<file path="src/rtl/mem_port_arbiter.sv">
// Shares one single-port memory between instruction fetch (read-only) and data (read/write).
// Build option: define MEM_ARB_RR_EN for round-robin tie-breaking; otherwise data always wins ties.
module mem_port_arbiter #(
    parameter int ADDR_W  = 32,
    parameter int DATA_W  = 32,
    parameter int TIMEOUT = 64
) (
    input  logic              clk,
    input  logic              reset,
    input  logic              if_req,
    input  logic [ADDR_W-1:0] if_addr,
    output logic [DATA_W-1:0] if_rdata,
    output logic              if_ready,
    input  logic              d_req,
    input  logic              d_we,
    input  logic [ADDR_W-1:0] d_addr,
    input  logic [DATA_W-1:0] d_wdata,
    output logic [DATA_W-1:0] d_rdata,
    output logic              d_ready,
    output logic              mem_en,
    output logic              mem_we,
    output logic [ADDR_W-1:0] mem_addr,
    output logic [DATA_W-1:0] mem_wdata,
    input  logic [DATA_W-1:0] mem_rdata,
    input  logic              mem_ack,
    output logic              timeout_err
);

    localparam int CNT_W = (TIMEOUT > 1) ? $clog2(TIMEOUT) : 1;
    localparam logic [CNT_W-1:0]  CNT_LAST = CNT_W'(TIMEOUT - 1);
    localparam logic [DATA_W-1:0] ERR_DATA = DATA_W'(32'hDEADBEEF);

    typedef enum logic [1:0] {
        ST_IDLE,
        ST_ACCESS,
        ST_DONE
    } state_e;

    typedef enum logic {
        OWN_IF,
        OWN_D
    } owner_e;

    state_e            state_q, state_d;
    owner_e            owner_q, owner_d;
    owner_e            last_grant_q, last_grant_d;
    logic [CNT_W-1:0]  cnt_q, cnt_d;

    logic              mem_en_q, mem_en_d;
    logic              mem_we_q, mem_we_d;
    logic [ADDR_W-1:0] mem_addr_q, mem_addr_d;
    logic [DATA_W-1:0] mem_wdata_q, mem_wdata_d;
    logic [DATA_W-1:0] if_rdata_q, if_rdata_d;
    logic              if_ready_q, if_ready_d;
    logic [DATA_W-1:0] d_rdata_q, d_rdata_d;
    logic              d_ready_q, d_ready_d;
    logic              timeout_err_q, timeout_err_d;

    logic              pick_data;
    logic [DATA_W-1:0] finish_data;

    // Which requester wins when the arbiter is free; only meaningful if some request is pending.
    always_comb begin
        pick_data = d_req;
`ifdef MEM_ARB_RR_EN
        if (d_req && if_req) begin
            pick_data = (last_grant_q == OWN_IF);
        end
`endif
    end

    // NOTE: every variable gets a default before the case so no path leaves it unassigned (no latches).
    always_comb begin
        state_d       = state_q;
        owner_d       = owner_q;
        last_grant_d  = last_grant_q;
        cnt_d         = cnt_q;
        mem_en_d      = mem_en_q;
        mem_we_d      = mem_we_q;
        mem_addr_d    = mem_addr_q;
        mem_wdata_d   = mem_wdata_q;
        if_rdata_d    = if_rdata_q;
        d_rdata_d     = d_rdata_q;
        if_ready_d    = 1'b0;
        d_ready_d     = 1'b0;
        timeout_err_d = 1'b0;
        finish_data   = '0;

        unique case (state_q)
            ST_IDLE: begin
                if (d_req || if_req) begin
                    state_d  = ST_ACCESS;
                    mem_en_d = 1'b1;
                    cnt_d    = '0;
                    if (pick_data) begin
                        owner_d      = OWN_D;
                        last_grant_d = OWN_D;
                        mem_we_d     = d_we;
                        mem_addr_d   = d_addr;
                        mem_wdata_d  = d_wdata;
                    end else begin
                        owner_d      = OWN_IF;
                        last_grant_d = OWN_IF;
                        mem_we_d     = 1'b0;
                        mem_addr_d   = if_addr;
                        mem_wdata_d  = '0;
                    end
                end
            end

            ST_ACCESS: begin
                // An ack on the final allowed cycle still completes normally.
                if (mem_ack || (cnt_q == CNT_LAST)) begin
                    state_d  = ST_DONE;
                    mem_en_d = 1'b0;
                    if (mem_ack) begin
                        finish_data = mem_we_q ? '0 : mem_rdata;
                    end else begin
                        finish_data   = ERR_DATA;
                        timeout_err_d = 1'b1;
                    end
                    if (owner_q == OWN_D) begin
                        d_ready_d = 1'b1;
                        d_rdata_d = finish_data;
                    end else begin
                        if_ready_d = 1'b1;
                        if_rdata_d = finish_data;
                    end
                end else begin
                    cnt_d = cnt_q + 1'b1;
                end
            end

            ST_DONE: begin
                state_d = ST_IDLE;
            end

            default: begin
                state_d = ST_IDLE;
            end
        endcase
    end

    // NOTE: state is updated with non-blocking assignments so every register samples pre-edge values.
    always_ff @(posedge clk) begin
        if (reset) begin
            state_q       <= ST_IDLE;
            owner_q       <= OWN_IF;
            last_grant_q  <= OWN_IF;
            cnt_q         <= '0;
            mem_en_q      <= 1'b0;
            mem_we_q      <= 1'b0;
            mem_addr_q    <= '0;
            mem_wdata_q   <= '0;
            if_rdata_q    <= '0;
            if_ready_q    <= 1'b0;
            d_rdata_q     <= '0;
            d_ready_q     <= 1'b0;
            timeout_err_q <= 1'b0;
        end else begin
            state_q       <= state_d;
            owner_q       <= owner_d;
            last_grant_q  <= last_grant_d;
            cnt_q         <= cnt_d;
            mem_en_q      <= mem_en_d;
            mem_we_q      <= mem_we_d;
            mem_addr_q    <= mem_addr_d;
            mem_wdata_q   <= mem_wdata_d;
            if_rdata_q    <= if_rdata_d;
            if_ready_q    <= if_ready_d;
            d_rdata_q     <= d_rdata_d;
            d_ready_q     <= d_ready_d;
            timeout_err_q <= timeout_err_d;
        end
    end

    assign mem_en      = mem_en_q;
    assign mem_we      = mem_we_q;
    assign mem_addr    = mem_addr_q;
    assign mem_wdata   = mem_wdata_q;
    assign if_rdata    = if_rdata_q;
    assign if_ready    = if_ready_q;
    assign d_rdata     = d_rdata_q;
    assign d_ready     = d_ready_q;
    assign timeout_err = timeout_err_q;

endmodule

</file>
<file path="config.mk">
export PLATFORM = asap7
export DESIGN_NAME = mem_port_arbiter
export DESIGN_NICKNAME = d
export VERILOG_FILES = /design/src/rtl/mem_port_arbiter.sv
export SDC_FILE = /design/constraint.sdc
export NUM_CORES = 1
export LEC_CHECK = 0
export BUFFER_PORTS_ARGS = -buffer_cell BUFx4_ASAP7_75t_R
export CAP_MARGIN = 20
export CORE_UTILIZATION = 40
export CORNER = WC
export CTS_CLUSTER_SIZE = 8
export DETAILED_ROUTE_END_ITERATION = 10
export GPL_TIMING_DRIVEN = 0
export PLACE_DENSITY = 0.69
export SLEW_MARGIN = 0
export SYNTH_ARGS = -nofsm -noshare
export SYNTH_HDL_FRONTEND = slang
export SYNTH_SLANG_ARGS = --single-unit
export TNS_END_PERCENT = 100
</file>
<file path="constraint.sdc">
# times in ps, capacitances in fF
create_clock -name clk -period 995 [get_ports clk]
set_clock_uncertainty 10 [all_clocks]
set_input_delay 99.5 -clock clk [delete_from_list [all_inputs] [get_ports clk]]
set_output_delay 99.5 -clock clk [all_outputs]
set_load 5 [all_outputs]
</file>
Yosys cells after proc, flatten, opt, wreduce, memory -nomap -nowiden
Cells that the tools add are included.
- mux-type cells: 18
- shifts and indexed selects: 0
- divide/modulo/power cells: 0
- bitwise gates (word level): 3
- equality and inequality tests: 5
- reductions and logical operators: 11
- multiply operators: 0
- $add $sub $neg: 1
- order comparisons: 0
- operators by type and width (operator ; count):
    2-to-1 mux 32 bit ; 4
    2-to-1 mux 6 bit ; 2
    case mux 6 bit (2 select lines) ; 1
    AND reduction 3 bit ; 4
    2-to-1 mux 1 bit ; 7
    adder 6 x 1 -> 6 bit, second input constant ; 1
    equality test 6 bit, second input constant ; 1
    inequality test 2 bit, second input constant ; 3
    2-to-1 mux 2 bit ; 2
    case mux 2 bit (2 select lines) ; 1
    AND reduction 2 bit ; 2
    inverter 1 bit ; 3
    OR reduction 3 bit ; 1
    equality test 2 x 1 -> 1 bit, second input constant ; 1
    zero test 2 bit ; 1
    logical OR 1 bit ; 2
    case mux 1 bit (2 select lines) ; 1
    nonzero test 2 bit ; 1
- input bits: 134
- word-level logic and storage cells: 50
- output and inout bits: 133
- memories kept: 0
- bits in registers: 142
- bits in writable memories: 0
- memory bits (read-only): 0
- bits in latches: 0

Longest topological paths before layout
Gate-level depths: netlist of run 1.
- depth in word-level cells: 4
- depth in mapped cells: 7
- gate-level depth less buffers: 4

Worst setup path after synthesis of run 1
Ideal clock, no wire load.
- kind: flip-flop to flip-flop
- start: register cnt_q[0]
- end: register d_rdata_q[10] (netlist: d_rdata[10])
- arrival: 389.0 ps
- setup slack: 566.2 ps
- cell stages (with the launch flop): 8
- buffers on the path: 3
- setup time: 29.8 ps
- cell sequence: DFFHQNx1 > OR4x2 > OA21x2 > BUFx6f > OR3x1 > BUFx6f > BUFx12f > AOI211x1
- longest elaborated chain between the ends: 3
- RTL lines (what ; line ; RTL):
    start, declared ; 47 ; logic [CNT_W-1:0] cnt_q, cnt_d;
    start signal, assigned ; 164 ; cnt_q <= cnt_d;
    equality test 6 bit ; 113 ; if (mem_ack || (cnt_q == CNT_LAST)) begin
    logical OR 1 bit ; 113 ;
    AND reduction 3 bit (no source line) ; n/a ;
    end signal, assigned ; 171 ; d_rdata_q <= d_rdata_d;
    end, declared ; 55 ; logic [DATA_W-1:0] d_rdata_q, d_rdata_d;
Every way passes these cells.
A chain may end at the register's enable or synchronous reset.

Final worst setup path of run 1
- start: register mem_we_q (netlist: mem_we)
- end: output mem_we
- RTL lines (what ; line ; RTL):
    start, declared ; 50 ; logic mem_we_q, mem_we_d;
    start signal, assigned ; 166 ; mem_we_q <= mem_we_d;
    end, declared ; 21 ; output logic mem_we,
No word-level cell between the ends.

==> results of run 1 <==
[report_power, final]
part	total (mW)	switching, mW	internal (mW)
clock	0.159	0.0563	0.102
combinational	0.0876	0.0463	0.0400
sequential	0.150	0.00470	0.145
total	0.397	0.107	0.288
[final timing paths]
path	slack, ps	start	cells after the start	endpoint
setup / recovery	501	mem_we$_SDFFE_PP0P_	4	mem_we
hold / removal	26	if_req	3	owner_q$_SDFFE_PP0P_
setup reg to reg	533	cnt_q[0]$_SDFFE_PP0P_	7	if_rdata[15]$_SDFFE_PP0P_
hold reg to reg	75	mem_addr[28]$_SDFFE_PP0P_	1	mem_addr[28]$_SDFFE_PP0P_
[cell usage after synthesis (2+ instances only)]
cell	count
AND2x2	36
AND3x1	5
AND4x1	74
AO21x1	17
AO32x1	34
AOI211x1	81
BUFx12f	6
BUFx2	66
BUFx6f	3
DFFHQNx1	142
INVx1	177
NAND2x1	57
NOR2x1	20
OA211x2	36
OA21x2	9
OAI21x1	2
OR3x1	3
OR4x1	5
[cells in the final DEF, fill, tap and decap left out, drive strengths merged]
cell / netlist / layout
AND2: 36 / 36
AND3: 5 / 5
AND4: 74 / 74
AND5: 1 / 1
AO21: 17 / 17
AO32: 34 / 34
AOI21: 1 / 1
AOI211: 81 / 81
BUF: 75 / 365
CKINVDC: 0 / 1
DFFHQN: 142 / 142
INV: 177 / 182
NAND2: 57 / 57
NOR2: 20 / 20
OA21: 9 / 9
OA211: 36 / 36
OAI21: 2 / 2
OR2: 1 / 1
OR3: 3 / 3
OR4: 6 / 6
OR5: 1 / 1
[cells by family after synthesis]
| kind of cell | count (synthesis) | share of synthesized area |
|---|---|---|
| AOI/OAI and AO/OA | 180 | 0.251 |
| buffers and inverters | 252 | 0.145 |
| DFF | 142 | 0.413 |
| and+or+nand+nor | 204 | 0.191 |
[routing by layer]
| layer | vias up | wire length [um] |
|---|---|---|
| M2 | 4082 | 985 |
| M3 | 543 | 1090 |
| M5 | 0 | 112 |
| M7 | - | 0 |
| M1 | 3199 | - |
| M4 | 130 | 362 |
| M6 | 0 | 0 |
[flip-flops by register name, summed over array words and instances (netlist names), 2 cells and up]
| signal | cells |
|---|---|
| d_rdata | 32 |
| mem_addr | 32 |
| if_rdata | 32 |
| mem_wdata | 32 |
| cnt_q | 6 |
| state_q | 2 |
[per-stage QoR]
step	hold slack [ps]	instances	power, mW	utilization	cell area, um^2
after floorplan	72.1	778	0.210	-	100
after global placement	74.9	1159	0.243	0.529	131
after detailed placement	74.6	1159	0.243	0.529	131
after CTS	22.4	1190	0.399	0.556	137
after global routing	20.1	1190	0.407	0.556	137
final	25.9	1190	0.397	0.556	137
[critical path: stages, from the launching register on]
cell and delay, ps:
DFFHQNx1 73, BUFx2 43, BUFx2 64, INVx1 28
BUFx4 54
[final cells by class]
| class | count | area share |
|---|---|---|
| multi-input combinational | 384 | 0.322 |
| sequential | 142 | 0.302 |
| timing repair buffer | 265 | 0.197 |
| inverter | 177 | 0.0564 |
| buffer | 75 | 0.0497 |
| clock buffer | 25 | 0.0430 |
| tap | 116 | 0.0246 |
| clock inverter | 6 | 0.00584 |
==> metrics.txt, run 1 <==
Core Footprint 247 um^2; setup_tns 0 ps; Post-route DRC 0; TritonCTS clock tree done; via count 7954; Via density 6.68; Die X 17.8 um; drt pass-1 iters 4; HP Class in -> reg; setup bufs post-CTS 0; final WL 2.55 mm; Worst setup SP type flop; P_leak about 1900 nW; main area contributors after synthesis DFFHQNx1 41%, AOI211x1 14%, INVx1 7.7%, AND4x1 7.5%, NAND2x1 5.0%; Final Hold Viols 0; largest net degree at the start of global routing 17; RSZ-0062 raised after global routing no; Num CTS Buffers 17; share of cells above drive strength 1 0.423; Initial Util 0.406; outcome complete, no violations; Root Buffer BUFx4; post-DR wirelength/cell 2.15 um; post_cts resized 0; hold buffers post-CTS 0; IO Port Bufs approximately 270; GR Util M4 0.0656; Unique masters post-synth 23; sequential standard cell area approximately 41 um^2; Worst-Margin Slew about 110 ps; filler cell count 1356; post-route minimum period 494 ps; post-synth top area cell DFFHQNx1; DPL Wire Length approximately 2 mm; first-pass GRT wire length 3.98 mm; gr busiest metal M2; multi-input logic area between 40 and 50 um^2; vias in the first global route a little under 8000; Place WS 543 ps; mapped cell area 100 um^2; Rows 58; Final Setup Violations 0; fin crit share 0.497; fmax 2.02 GHz; max_cap viols 0; Longest Clk Path Bufs 2; I/O pin cnt between 200 and 300; clock sink count 142; area share of the largest cell type after synthesis 0.413; die height 17.8 um; syn_area_per_cell around 0.13 um^2; synth warn 1; post-route ant nets 0; Area growth, synth to finish 37.1%; GR Overflow Total 0; Rel. slew slack 0.641; Power Density 2890 mW/mm^2; Async S/R FF share, synth 0; Yosys reg bits about 140; n_diodes 0; Worst Setup Slack, final between 500 and 600 ps; Req. time, crit path 886 ps; Worst Path Max Fanout 10; syn_nets 912; M3 Use GR 0.170; nets@finish 1196; GRT Total Usage 0.0972; CP arrival 385 ps; # H-tree levels 4; Max Slew Vio Count 0; critical path class reg -> out; die area 318 um^2; Peak supply drop 0.00100 V; worst skew pair latency 123 ps; Top FF cell, synth DFFHQNx1; gpl congestion 0.554; First DRT Iteration DRCs 127; synthesized instance count 778; sequential share of the synthesized area 0.413; CTS clock-pin slew for the worst setup and hold paths between 20 and 25 ps; Setup crit end kind output pin; M2 usage in global routing 0.216
Note: power is estimated with default switching activity, not from simulation.
==> inputs of run 2 (changes only) <==
- PLACE_DENSITY: 0.69 -> 0.72
- clock period: 995 -> 435 ps (I/O delays scaled with it)
==> run 2 against run 1 <==
  * First-iteration DRC count rose by 46%
  * Register-to-register slack got worse by 520 ps
  * Count of clock-buffer cells in the layout fell by 1
  * Core utilization rose by 3.8 points
  * Flip-flop and latch count did not move
  * Setup slack got worse by 490 ps
  * Sequential power rose by 130%
  * Critical path type is now reg -> reg
  * Largest cell class is now buffers
  * Largest power group is now sequential cells
  * Highest routed layer unchanged
==> metrics.txt, run 2 (synthesis results as in run 1) <==
Req. time, crit path 521 ps (-364 ps); commonest non-fill, non-tap cell in the layout BUFx4; die height 17.8 um (unchanged); RSZ-0062 raised after global routing no; HP Start d_addr[21]; clock sink count 142 (unchanged); TritonCTS clock tree done; Initial Util 0.406 (unchanged); IO Port Bufs 265 (unchanged); Longest Clk Path Bufs 2 (unchanged); n_diodes 0 (unchanged); post-DR wirelength/cell 2.02 um (-5.8%); first-pass GRT wire length 4.21 mm (+5.5%); vias in the first global route 8378 (+7.6%); Finished Core Util 0.594 (+0.0376); P_leak 2050 nW (+6.2%); total power 0.856 mW (+120%); dpl cell area 131 um^2 (unchanged); Power Density 5840 mW/mm^2 (+100%); final WL 2.71 mm (+6.0%); Via density 6.40 (-4.3%); share of cells above drive strength 1 0.493 (+0.0703); nets@finish 1345 (+12%); Worst-Margin Slew 97.1 ps (-17.7 ps); Root Buffer BUFx4; M3 routed WL 1.23 mm (+12%); HP Class in -> reg; Num CTS Buffers 17 (unchanged); CTS clock-pin slew for the worst setup and hold paths 24 ps (+2 ps); outcome complete, no violations; Rows 58 (unchanged); worst skew pair latency 125 ps (+2 ps); CP Launch Point cnt_q[2]$_SDFFE_PP0P_; Area growth, synth to finish 46.4%; commonest non-fill, non-tap cells in the layout 266 x BUFx4, 214 x BUFx2, 177 x INVx1; Reg-to-Reg Start cnt_q[2]$_SDFFE_PP0P_; drt pass-1 iters 4 (unchanged); Worst Setup Slack, final 10.6 ps (-490 ps); Final Setup Violations 0 (unchanged); critical path class reg -> reg; Final Hold Viols 0 (unchanged); Core Footprint 247 um^2 (unchanged); via count 8566 (+7.7%); CP arrival 510 ps (+126 ps); routed wl M4 350 um (-3.3%); fin crit share 0.976; I/O pin cnt 267 (unchanged); Die X 17.8 um (unchanged); post-route ant nets 0 (unchanged); largest net degree at the start of global routing 17 (unchanged); Post-Layout Cell Count 1339 (+13%); Rel. slew slack 0.697 (+0.0553); max_cap viols 0 (unchanged); hold slack final 4.39 ps (-21.5 ps); DPL Wire Length 2.01 mm (+0.18%); cell area after layout 147 um^2 (+6.8%); M2 Wirelength 1.03 mm (+4.3%); Setup crit end kind flop; Max Slew Vio Count 0 (unchanged); post-route minimum period 424 ps; fmax 2.36 GHz; Worst Path Max Fanout 10 (unchanged); die area 318 um^2 (unchanged); Peak supply drop 0.00238 V (+140%); # H-tree levels 4 (unchanged); Place WS -12.2 ps (-555 ps); gpl congestion 0.550 (-0.70%); Post-route DRC 0 (unchanged); setup_tns 0 ps (unchanged); GR Overflow Total 0 (unchanged); Worst setup SP type flop; First DRT Iteration DRCs 186 (+46%); GRT Total Usage 0.102 (+0.00458); Placed Cells 1159 (unchanged)
run 2: changes by cell type in the layout (fill, tap and decap cells not counted):
| cell | previous run | this run |
|---|---|---|
| BUFx6f | 3 | 2 |
| BUFx3 | 0 | 3 |
| BUFx24 | 5 | 1 |
| INVx3 | 2 | 4 |
| BUFx4f | 0 | 4 |
| BUFx2 | 68 | 214 |
| INVx6 | 2 | 1 |
| CKINVDCx5p33 | 1 | 0 |
| INVx5 | 1 | 2 |
run 2: worst paths after layout:
kind	to	slack [ps]	depth (start not counted)
worst max-delay path	if_rdata[6]$_SDFFE_PP0P_	11	6
worst min-delay path	mem_addr[21]$_SDFFE_PP0P_	4	5
worst max register to register	if_rdata[6]$_SDFFE_PP0P_	11	6
worst min register to register	mem_addr[18]$_SDFFE_PP0P_	75	1
run 2: area by class of cell:
class / count / area [um^2]
Clock buffer: 24 / 4.46
Timing Repair Buffer: 416 / 38.2
Sequential cell: 142 / 41.4
Inverter: 177 / 7.74
Tap cell: 116 / 3.38
Buffer: 73 / 6.63
Fill cell: 1253 / 100
Clock inverter: 7 / 0.612
Multi-Input combinational cell: 384 / 44.2
run 2: worst max-delay path: stages (launching register included):
cell and delay, ps:
DFFHQNx1 95, OR4x2 81, OA21x2 58, OR3x1 53, BUFx6f 39, BUFx4f 38
AOI211x1 22
run 2: routing by layer:
layer  track usage  part of all wire
M5          0.0277             0.038
M7               0                 0
M2           0.224              0.38
M3           0.192              0.45
M6               0                 0
M4          0.0576              0.13
run 2: timing repair:
| item | CTS | global route |
|---|---|---|
| gates cloned | 0 | 2 |
| hold buffers | 121 | 17 |
| gates resized for setup | 0 | 4 |
| endpoints found under the setup margin | 61 | 55 |
| setup buffers | 2 | 9 |
| endpoints found under the hold margin | 104 | 23 |
| pin swaps | 1 | 3 |
run 2: power breakdown:
| group | internal (mW) | total, mW | switching (mW) |
|---|---|---|---|
| clock | 0.170 | 0.292 | 0.121 |
| sequential | 0.333 | 0.344 | 0.0108 |
| combinational | 0.107 | 0.221 | 0.112 |
==> inputs of run 3 (changes only) <==
- CELL_PAD_IN_SITES_DETAIL_PLACEMENT: unset -> 1
- CELL_PAD_IN_SITES_GLOBAL_PLACEMENT: unset -> 1
- CORE_UTILIZATION: 40 -> 36
- PLACE_DENSITY: 0.72 -> unset
- PLACE_DENSITY_LB_ADDON: unset -> 0.25
==> run 3 against run 2 <==
  * Critical path depth stayed put
  * Final cell count is 0.30% lower
  * Count of clock-buffer cells in the layout decreased by 6
  * Clock power increased by 2%
  * Core utilization fell by 5.8 points
  * Setup slack better by 0.93 ps
  * Fmax increased by 0.22%
  * Via count increased by 1.5%
==> metrics.txt, run 3 (synthesis results as in run 1) <==
outcome complete, no violations; worst skew pair latency 124 ps (about the same); first-pass GRT wire length 4.62 mm (+9.8%); Power Density 5870 mW/mm^2 (+0.60%); Root Buffer BUFx4; RSZ-0062 raised after global routing no; filler cell count 1980 (+58%); Peak supply drop 0.00236 V (-1.0%); commonest non-fill, non-tap cells in the layout 266 x BUFx4, 202 x BUFx2, 177 x INVx1; Initial Util 0.366 (-0.0400); nets@finish 1335 (-0.74%); clock sink count 142 (unchanged); share of cells above drive strength 1 0.489 (-0.00418); Longest Clk Path Bufs 2 (unchanged); die area 349 um^2 (+9.8%); Area growth, synth to finish 46.4% (about the same); GRT Total Usage 0.104 (+0.00186); Final Hold Viols 0 (unchanged); Worst-Margin Slew 117 ps (+20.1 ps); gpl congestion 0.547 (-0.69%); die height 18.7 um (+4.8%); Switching Power 0.262 mW (+7.6%); P_leak 2040 nW (-0.35%); TritonCTS clock tree done; CP arrival 510 ps (about the same); via count 8698 (+1.5%); post-route minimum period 423 ps (-0.925 ps); sw frac 0.304 (+0.0196); Num CTS Buffers 17 (unchanged); Setup crit end kind flop; n_diodes 0 (unchanged); Reg power frac 0.399 (-0.003); Max Slew Vio Count 0 (unchanged); fmax 2.36 GHz (+0.22%); Rows 61 (+5.2%); GR Overflow Total 0 (unchanged); # H-tree levels 4 (unchanged); Req. time, crit path 522 ps (about the same); Post-route DRC 0 (unchanged); drt pass-1 iters 4 (unchanged); Worst Path Max Fanout 10 (unchanged); Via density 6.52 (+1.8%); commonest non-fill, non-tap cell in the layout BUFx4; post-DR wirelength/cell 2.24 um (+11%); I/O pin cnt 267 (unchanged); HP Class in -> reg; internal power 0.597 mW (-2.1%); Final Setup Violations 0 (unchanged); fin crit share 0.973 (-0.00213); Worst setup SP type flop; dpl cell area 131 um^2 (+0.13%); Rel. slew slack 0.634 (-0.0627); vias in the first global route 8865 (+5.8%); critical path class reg -> reg; cell area after layout 147 um^2 (about the same); DPL Wire Length 2.14 mm (+6.8%); largest net degree at the start of global routing 17 (unchanged); setup_tns 0 ps (unchanged); CTS clock-pin slew for the worst setup and hold paths 24 ps (about the same); Post-Layout Cell Count 1335 (-0.30%); final WL 2.99 mm (+10%); post-route ant nets 0 (unchanged); Comb power frac 0.256 (-0.002); Clock power frac 0.346 (+0.005); IO Port Bufs 265 (unchanged); Core Footprint 274 um^2 (+11%); Placed Cells 1165 (+0.52%); Die X 18.7 um (+4.8%); max_cap viols 0 (unchanged); First DRT Iteration DRCs 124 (-33%)
[run 3: timing repair]
item                       in CTS  in global routing
hold buffers                  124                  8
cloned                          0                  0
pin swaps                       1                  3
hold endpoints to repair      112                 11
setup endpoints to repair      61                 69
gates resized for setup         0                  2
setup buffers                   4                  4
[run 3: layout make-up]
| cell class | count | area, um^2 | area share |
|---|---|---|---|
| Buffer | 74 | 6.77 | 0.0461 |
| Multi-Input combinational cell | 384 | 44.2 | 0.302 |
| Tap cell | 122 | 3.56 | 0.0243 |
| Timing Repair Buffer | 405 | 37.4 | 0.255 |
| Clock inverter | 13 | 1.71 | 0.0116 |
| Sequential cell | 142 | 41.4 | 0.282 |
| Inverter | 177 | 7.74 | 0.0528 |
| Clock buffer | 18 | 3.81 | 0.0260 |
[run 3: through the flow]
stage	worst slack (ps)	util	power, mW	hold slack [ps]
finish	11.6	0.535	0.861	5.06
floorplan	6.23	-	0.478	60.9
detailed placement	-16.1	0.477	0.554	74.9
CTS	5.87	0.531	0.863	0.725
global placement	-13.8	0.477	0.554	75.1
global route	1.05	0.535	0.885	-0.0956
[run 3: power by group through the flow]
stage / combinational (mW) / clock, mW / sequential (mW)
CTS: 0.219 / 0.301 / 0.344
floorplan: 0.126 / 0 / 0.352
detailed placement: 0.201 / 0 / 0.354
global route: 0.230 / 0.311 / 0.344
global placement: 0.200 / 0 / 0.354
finish: 0.220 / 0.298 / 0.344
[run 3: worst paths after layout]
check,start,endpoint,slack (ps),cells after the start
worst max register to register,state_q[1]$_SDFFE_PP0P_,mem_addr[15]$_SDFFE_PP0P_,12,6
worst max-delay path,state_q[1]$_SDFFE_PP0P_,mem_addr[15]$_SDFFE_PP0P_,12,6
worst min-delay path,mem_rdata[4],d_rdata[4]$_SDFFE_PP0P_,5,4
worst min register to register,mem_addr[18]$_SDFFE_PP0P_,mem_addr[18]$_SDFFE_PP0P_,75,1
[run 3: metal layers]
metal	routed length (um)	global-route usage	up-vias
M1	-	-	3477
M2	1090	0.215	4548
M3	1400	0.203	514
M4	347	0.0564	159
M5	149	0.0355	0
M6	0	0	0
M7	0	0	-
[run 3: worst max-delay path: stages (launching register included)]
cell      delay, ps
DFFHQNx1        112
AND2x4           58
OA21x2           43
BUFx2            53
OA211x2          62
BUFx2            31
AOI211x1         20
